<file path="src/rtl/data_mem_responder_pkg.sv">
// Shared defines for the MEM-stage data-memory responder: datapath widths,
// default base address, wait-counter width and FSM state encoding.
package data_mem_responder_pkg;

  localparam int REGISTER_LEN   = 32;
  localparam int ADDRESS_LEN    = 32;
  localparam int DMEM_BASE_ADDR = 1024;
  // Holds WAIT_CYCLES-1 for WAIT_CYCLES up to 15.
  localparam int DMEM_CNT_W     = 4;

  typedef enum logic [1:0] {
    ST_IDLE = 2'd0,
    ST_BUSY = 2'd1,
    ST_DONE = 2'd2
  } dmem_state_e;

endpackage

</file>
<file path="src/rtl/data_mem_responder_dmem_array.sv">
// dmem_array: single-port word store. The write lands on the clock edge and
// the read is a combinational lookup, so the responder can capture the read
// word on the same edge it would commit a write. Contents are never reset.
module dmem_array #(
  parameter int DEPTH = 64,
  parameter int AW    = 6,
  parameter int W     = 32
) (
  input  logic          clk,
  input  logic          we,
  input  logic [AW-1:0] idx,
  input  logic [W-1:0]  din,
  output logic [W-1:0]  dout
);

  logic [W-1:0] mem_q [DEPTH];

  // Synchronous word write; no reset so stored data survives a pipeline reset.
  always_ff @(posedge clk) begin
    if (we) mem_q[idx] <= din;
  end

  assign dout = mem_q[idx];

endmodule

</file>
<file path="src/rtl/data_mem_responder.sv">
// data_mem_responder: multi-cycle data memory behind the MEM stage. A request
// seen in IDLE is latched, held for WAIT_CYCLES wait states, and completes on
// the edge into DONE (array write + read_data_out load). ready_out low is the
// pipeline freeze.
// Optional build macro DMEM_RANGE_CHECK_EN: out-of-range accesses are
// suppressed, read back as 0 and flagged on range_err_out during DONE.
// Without it the word index wraps modulo DEPTH (DEPTH is a power of two).
module data_mem_responder
  import data_mem_responder_pkg::*;
#(
  parameter int                     DEPTH       = 64,
  parameter int                     WAIT_CYCLES = 3,
  parameter logic [ADDRESS_LEN-1:0] BASE_ADDR   = DMEM_BASE_ADDR
) (
  input  logic                    clk,
  input  logic                    rst,
  input  logic                    mem_read_in,
  input  logic                    mem_write_in,
  input  logic [ADDRESS_LEN-1:0]  address_in,
  input  logic [REGISTER_LEN-1:0] write_data_in,
  output logic [REGISTER_LEN-1:0] read_data_out,
  output logic                    ready_out
`ifdef DMEM_RANGE_CHECK_EN
  ,
  output logic                    range_err_out
`endif
);

  localparam int AW = (DEPTH > 1) ? $clog2(DEPTH) : 1;
  localparam logic [DMEM_CNT_W-1:0] CNT_LOAD =
    (WAIT_CYCLES == 0) ? '0 : DMEM_CNT_W'(WAIT_CYCLES - 1);

  dmem_state_e             state_q, state_d;
  logic [DMEM_CNT_W-1:0]   cnt_q, cnt_d;
  logic                    wr_q, wr_d;
  logic [ADDRESS_LEN-1:0]  addr_q, addr_d;
  logic [REGISTER_LEN-1:0] wdata_q, wdata_d;
  logic [REGISTER_LEN-1:0] rdata_q, rdata_d;

  logic                    req;
  logic                    commit;
  logic                    txn_wr;
  logic [ADDRESS_LEN-1:0]  txn_addr;
  logic [REGISTER_LEN-1:0] txn_wdata;
  logic [ADDRESS_LEN-1:0]  off;
  logic [AW-1:0]           idx;
  logic                    oor;
  logic                    arr_we;
  logic [REGISTER_LEN-1:0] arr_dout;
  logic                    unused_off;

  assign req = mem_read_in | mem_write_in;

  // FSM next state, wait counter, request latch and ready_out.
  always_comb begin
    state_d   = state_q;
    cnt_d     = cnt_q;
    wr_d      = wr_q;
    addr_d    = addr_q;
    wdata_d   = wdata_q;
    ready_out = 1'b1;
    commit    = 1'b0;
    case (state_q)
      ST_IDLE: begin
        ready_out = ~req;
        if (req) begin
          // Write wins when both strobes are high.
          wr_d    = mem_write_in;
          addr_d  = address_in;
          wdata_d = write_data_in;
          if (WAIT_CYCLES == 0) begin
            state_d = ST_DONE;
            commit  = 1'b1;
          end else begin
            state_d = ST_BUSY;
            cnt_d   = CNT_LOAD;
          end
        end
      end
      ST_BUSY: begin
        ready_out = 1'b0;
        if (cnt_q == '0) begin
          state_d = ST_DONE;
          commit  = 1'b1;
        end else begin
          cnt_d = cnt_q - 1'b1;
        end
      end
      ST_DONE: begin
        ready_out = 1'b1;
        state_d   = ST_IDLE;
      end
      default: state_d = ST_IDLE;
    endcase
  end

  // Address decode and completion datapath. With zero wait states the access
  // commits straight out of IDLE, so the live inputs are used there.
  always_comb begin
    txn_wr    = (state_q == ST_IDLE) ? mem_write_in  : wr_q;
    txn_addr  = (state_q == ST_IDLE) ? address_in    : addr_q;
    txn_wdata = (state_q == ST_IDLE) ? write_data_in : wdata_q;
    off       = txn_addr - BASE_ADDR;
    idx       = off[AW+1:2];
`ifdef DMEM_RANGE_CHECK_EN
    oor       = (txn_addr < BASE_ADDR) || ((off >> 2) >= 32'(DEPTH));
`else
    oor       = 1'b0;
`endif
    // Never write while reset is held: a reset discards the in-flight store.
    arr_we    = commit & txn_wr & ~oor & rst;
    rdata_d   = rdata_q;
    if (commit) rdata_d = oor ? '0 : (txn_wr ? txn_wdata : arr_dout);
  end

  // Only the word-index bits of the offset feed the array.
  assign unused_off = ^off;

  // State, counter, latched request and load data registers.
  always_ff @(posedge clk or negedge rst) begin
    if (!rst) begin
      state_q <= ST_IDLE;
      cnt_q   <= '0;
      wr_q    <= 1'b0;
      addr_q  <= '0;
      wdata_q <= '0;
      rdata_q <= '0;
    end else begin
      state_q <= state_d;
      cnt_q   <= cnt_d;
      wr_q    <= wr_d;
      addr_q  <= addr_d;
      wdata_q <= wdata_d;
      rdata_q <= rdata_d;
    end
  end

  assign read_data_out = rdata_q;

`ifdef DMEM_RANGE_CHECK_EN
  logic rerr_q, rerr_d;

  assign rerr_d = commit & oor;

  // Range error flag, high only during the DONE cycle of the bad access.
  always_ff @(posedge clk or negedge rst) begin
    if (!rst) rerr_q <= 1'b0;
    else      rerr_q <= rerr_d;
  end

  assign range_err_out = rerr_q;
`endif

  dmem_array #(
    .DEPTH (DEPTH),
    .AW    (AW),
    .W     (REGISTER_LEN)
  ) u_array (
    .clk  (clk),
    .we   (arr_we),
    .idx  (idx),
    .din  (txn_wdata),
    .dout (arr_dout)
  );

endmodule

</file>
<file path="config.mk">
export PLATFORM = ihp-sg13g2
export DESIGN_NAME = data_mem_responder
export DESIGN_NICKNAME = d
export VERILOG_FILES = /design/src/rtl/data_mem_responder_pkg.sv /design/src/rtl/data_mem_responder_dmem_array.sv /design/src/rtl/data_mem_responder.sv
export SDC_FILE = /design/constraint.sdc
export NUM_CORES = 2
export LEC_CHECK = 0
export ABC_CLOCK_PERIOD_IN_PS = 1720
export BUFFER_PORTS_ARGS = -buffer_cell sg13g2_buf_2
export CAP_MARGIN = 20
export CORE_MARGIN = 20
export CORE_UTILIZATION = 55
export CTS_BUF_LIST = sg13g2_buf_8
export CTS_CLUSTER_DIAMETER = 60
export DETAILED_ROUTE_END_ITERATION = 10
export HOLD_SLACK_MARGIN = 0.03
export PLACE_DENSITY = 0.77
export SYNTH_ARGS = -nofsm -noshare
export SYNTH_HDL_FRONTEND = slang
export SYNTH_SLANG_ARGS = --single-unit
export TNS_END_PERCENT = 10
</file>
<file path="constraint.sdc">
create_clock -name clk -period 1.72 [get_ports clk]
set_clock_uncertainty 0.15 [all_clocks]
set_input_delay 0.172 -clock clk [delete_from_list [all_inputs] [get_ports clk]]
set_output_delay 0.172 -clock clk [all_outputs]
set_load 0.03 [all_outputs]
</file>
; ---- Word-level counts from Yosys, hierarchy flattened
; Memories as Yosys holds them, arrays and structs flattened.
; Cells that the tools add are included.
[word_totals]
regBits = 79
inputBits = 68
word_cells = 38
mem_count = 1
out_inout_bits = 33
ramBits = 2048
[op_classes]
eq_ne = 4
addsub = 2
n_mux = 15
n_bitwise = 4
n_reduce_logical = 6
[memory_table]
columns = memory, depth, width, read_ports, rd_clocked_by_memory_dff, write_ports, line
row1 = u_array.mem_q, 64, 32, 1, 0, 1, data_mem_responder_dmem_array.sv:16  ; logic [W-1:0] mem_q [DEPTH];
[op_table]
columns = op, n
row1 = $mux W32, 2
row2 = $mux W4, 2
row3 = $mux W8, 1
row4 = $pmux W4 S2, 1
row5 = $sub A8 B1 Y8 const B, 1
row6 = $ne A2 B2 Y1 const B, 3
row7 = $mux W1, 5
row8 = $logic_not A4 Y1, 1
row9 = $mux W2, 2
row10 = $pmux W2 S2, 1
row11 = $reduce_and A2 Y1, 2
row12 = $sub A4 B1 Y4 const B, 1
row13 = $reduce_and A3 Y1, 1
row14 = $and A1 B1 Y1, 2
row15 = $eq A2 B1 Y1 const B, 1
row16 = $logic_not A2 Y1, 1
row17 = $pmux W1 S2, 1
row18 = $reduce_bool A2 Y1, 1
row19 = $not A1 Y1, 1
row20 = $or A1 B1 Y1, 1

; ---- Depth between registers and ports, before layout
[depth]
depth_word = 7
mapped_depth = 16
mapped_depth_nobuf = 9

; ---- By module
; A second synthesis with hierarchy kept.
[hier_totals]
cells_unflattened = 7372
area_unflattened_um2 = 184719.4
[modules_own_cells]
columns = module, n_inst, seq_area_each_um2, area_per_inst_um2, cells_each
row1 = dmem_array, 1, 100329.1, 177685.0, 7033
row2 = data_mem_responder, 1, 3772.1, 7034.4, 339

; ---- Worst setup path after synthesis
; OpenSTA, ideal clock, no wires.
[synth_timing]
path_kind = flip-flop to flip-flop
startpoint = reg state_q[0]
endpoint = reg rdata_q[12] (netlist: read_data_out[12])
setup_time_ns = 0.138
required_ns = 1.432
setup_slack_ns = -0.150
period_less_slack_ns = 1.870
arrival_time_ns = 1.582
path_stages_with_launch = 14
cell_sequence = dfrbpq_1 > buf_8 > or2_1 > buf_8 > buf_16 > o21ai_1 > buf_4 > buf_8 > buf_2 > mux2_1 > a221oi_1 > a21oi_1 > nor4_1 > a221oi_1
[synth_between]
elab_chain_cells = 5
[synth_lines]
columns = item, line
row1 = start: declaration, data_mem_responder.sv:33  ; dmem_state_e state_q, state_d;
row2 = start signal: assignment, data_mem_responder.sv:129  ; state_q <= state_d;
row3 = $logic_not A2 Y1, "data_mem_responder.sv:100, data_mem_responder.sv:101, data_mem_responder.sv:102"
row4 = $mux W8, data_mem_responder.sv:101  ; txn_addr = (state_q == ST_IDLE) ? address_in : addr_q;
row5 = $sub A8 B1 Y8, data_mem_responder.sv:103  ; off = txn_addr - BASE_ADDR;
row6 = $mem_v2 Z64 W32, -
row7 = $mux W32, data_mem_responder.sv:113  ; if (commit) rdata_d = oor ? '0 : (txn_wr ? txn_wdata : arr_dout);
row8 = end signal: assignment, data_mem_responder.sv:134  ; rdata_q <= rdata_d;
row9 = end: declaration, data_mem_responder.sv:38  ; logic [REGISTER_LEN-1:0] rdata_q, rdata_d;
; Parallel ways exist; a longest one is shown, timed or not.
; A chain may end at the register's enable or synchronous reset.

; ---- Worst setup path in the final report
[layout_timing]
startpoint = reg state_q[0]
endpoint = reg rdata_q[31] (netlist: read_data_out[31])
; The elaborated chain is that of the path after synthesis.

==> impl_metrics.json <==
{
  "wl_mm": 505.8,
  "rsz0062_at_grt": "true",
  "ys_ff_latch": 2125,
  "dieArea_mm2": 0.3722,
  "min_from": "u_array.mem_q[4][29]",
  "hold_path.class": "register to register",
  "gr-usage-all-layers": 0.1637,
  "gr-total-overflow": 0,
  "io_buffers": 74,
  "worst_hold_path.endpoint": "u_array.mem_q[4][29]",
  "syn_area_mm2": 0.1787,
  "crit_fanout": 7,
  "grt_pass1_vias": 84490,
  "r2r_cells": 15,
  "post-route-util": 0.7177,
  "antenna_found_initial": 5,
  "hpwl_mm": 378.5,
  "final_hold_viol_count": 0,
  "core_mm2": 0.3231,
  "start_util": 0.5533,
  "layout-drive-gt1-share": 0.1801,
  "hold_depth": 2,
  "die_w_um": 610.1,
  "fanout_violations": 1,
  "diodes": 0,
  "worstSetupEndpointType": "register",
  "r2r_slack_ps": -720,
  "grt_pass1_wl_mm": 701.1,
  "grt_max_degree": 17,
  "powerDensity_mw_per_mm2": 738.8,
  "crit_start": "state_q[0]",
  "drc": 0,
  "ant_nets": 0,
  "wire_per_inst_um": 36.87,
  "clk_latency_ps": 530,
  "slew_viol_final": 0,
  "vias": 91850,
  "worstSetupPathType": "register to register",
  "syn_to_final_growth_pct": 29.72,
  "r2r-start": "state_q[0]",
  "fin_crit_ps": 2437,
  "synth.distinct_cells": 31,
  "outcome": "finished with violations",
  "arrival_ps": 2680,
  "violations": "fanout limit, setup timing",
  "post-place-ws_ps": -1056,
  "drt-pass1-iter-count": 5,
  "cellLeakagePower_nw": 7754,
  "ir_drop_uv": 36420,
  "max_freq_ghz": 0.4104,
  "syn_inst": 9593,
  "reg2reg_to": "read_data_out[31]",
  "routabilityCongestion": 0.5528,
  "final_cell_mix": "2302 x nand2_1, 2122 x dfrbpq_1, 2091 x o21ai_1, 2048 x tiehi, 940 x buf_8",
  "htree_levels": 6,
  "layout_setup_ws_ps": -716.8,
  "dr.first_iter.drc_count": 9366,
  "vias_per_cell": 6.695,
  "row_count": 150,
  "worst_pin_slew_ps": 449.2,
  "cp.required_ps": 1960,
  "multi_input_area_mm2": 0.06140,
  "ys.warnings.count": 1,
  "synth_seq_area_share": 0.5825,
  "cts_buffers": 358,
  "cts_tree": "done",
  "maxCapViolations": 0,
  "clk_pin_slew_ps": 40,
  "fillers": 13020,
  "slew_headroom": 0.8208,
  "final-setup-viol-count": 2121,
  "final-seq-area_mm2": 0.1041,
  "io_pins": 101,
  "cts_sinks": 2125,
  "period_share": 1.417,
  "cts-root-buf": "buf_8",
  "clk_path_buf_depth": 4,
  "cp-start-kind": "register",
  "syn_avg_cell_area_um2": 18.63,
  "die_height_um": 610.1,
  "layout_commonest_cell": "nand2_1",
  "nNetsFinal": 13700,
  "taps": 0
}
## layer usage
layer | track usage | wire (µm) | vias to the layer above | part of all wire
Metal1 | - | - | 41450 | -
Metal2 | 0.3986 | 234400 | 43660 | 0.46
Metal3 | 0.2443 | 204200 | 6550 | 0.40
Metal4 | 0.02818 | 65180 | 192 | 0.13
Metal5 | 0.0003703 | 2051 | - | 0.0041
## state kept, by name (all words and copies together) (netlist names)
name,cells
read_data_out,32
addr_q,6
cnt_q,4
wdata_q,32
state_q,2
u_array.mem_q,2048
wr_q,1
## where the power goes
part,switching [mW],total [mW],internal (mW)
registers,3.11,80.6,77.5
clock network,13.7,31.1,17.5
logic,31.9,59.6,27.6
total,48.7,171,123
## critical path, stage by stage (launching register included)
cell and delay [ps]:
dfrbpq_2 200, or2_1 140, buf_4 100, buf_8 80, buf_2 80, a21oi_2 100
buf_8 110, nor2_2 60, buf_8 110, buf_16 90, buf_2 90, a22oi_1 130
nand4_1 370, buf_4 170, a221oi_1 180, a221oi_1 100
## cell usage after synthesis (all sizes together)
cell / n / area [µm²]
tiehi: 1 / 7.258
o21ai: 2091 / 18970
and2: 82 / 743.9
and3: 15 / 190.5
nand2: 2316 / 16810
and4: 18 / 261.3
a22oi: 618 / 6704
nand4: 154 / 1677
dfrbpq: 2125 / 104100
inv: 22 / 127.0
mux2: 521 / 9453
a21o: 13 / 165.1
a221oi: 138 / 2003
nand3b: 2 / 25.40
nand3: 98 / 889.1
nor4: 28 / 424.6
a21oi: 162 / 1470
nand2b: 31 / 281.2
nor3: 9 / 81.65
nor2: 72 / 529.8
nor2b: 8 / 72.58
or2: 32 / 290.3
buf: 1037 / 13440
## final cells by class
cell class / count / area share
multi-input combinational: 6408 / 0.2648
inverter: 22 / 0.0005478
timing repair buffer: 2671 / 0.1791
tie: 2048 / 0.06411
clock buffer: 405 / 0.04120
sequential: 2125 / 0.4490
clock inverter: 41 / 0.001252
## worst max-delay path by stage
stage                                  to  slack [ps]  cells after the start
floorplan               read_data_out[25]        -110                     14
CTS                     read_data_out[27]        -700                     13
finish                  read_data_out[31]        -720                     15
global route            read_data_out[31]        -770                     15
detailed placement  u_array.mem_q[26][17]       -1060                     14
global placement        read_data_out[31]        -810                     13
## what timing repair did
action / 4_1_cts / 5_1_grt
endpoints found under the hold margin: 607 / 0
setup buffers: 18 / 119
resized for setup: 105 / 372
hold buffers: 78 / 0
pin swaps: 50 / 178
endpoints found under the setup margin: 2119 / 2121
## logic make-up (layout without fill, tap and decap cells)
group / Yosys count / after routing / share of synthesized area
buffers and inverters: 1059 / 3139 / 0.07589
other: 1 / 2048 / 0.00004061
muxes: 521 / 521 / 0.05290
AOI/OAI and AO/OA: 3022 / 3022 / 0.1640
DFF: 2125 / 2125 / 0.5825
and+or+nand+nor: 2865 / 2865 / 0.1246
## through the flow
stage	power, mW	hold WS (ps)	cells	setup TNS, ps	instance area, µm²
after floorplan	104.2	111.6	11640	-26530	194300
after global placement	133.6	120.3	13060	-965760	215600
after detailed placement	134.9	125.0	13070	-1065470	215600
after CTS	166.0	95.31	13610	-878150	227500
after global routing	175.5	144.4	13720	-1111500	231900
final	171.3	131.0	13720	-1026500	231900
Power figures use the tool's default switching activity.
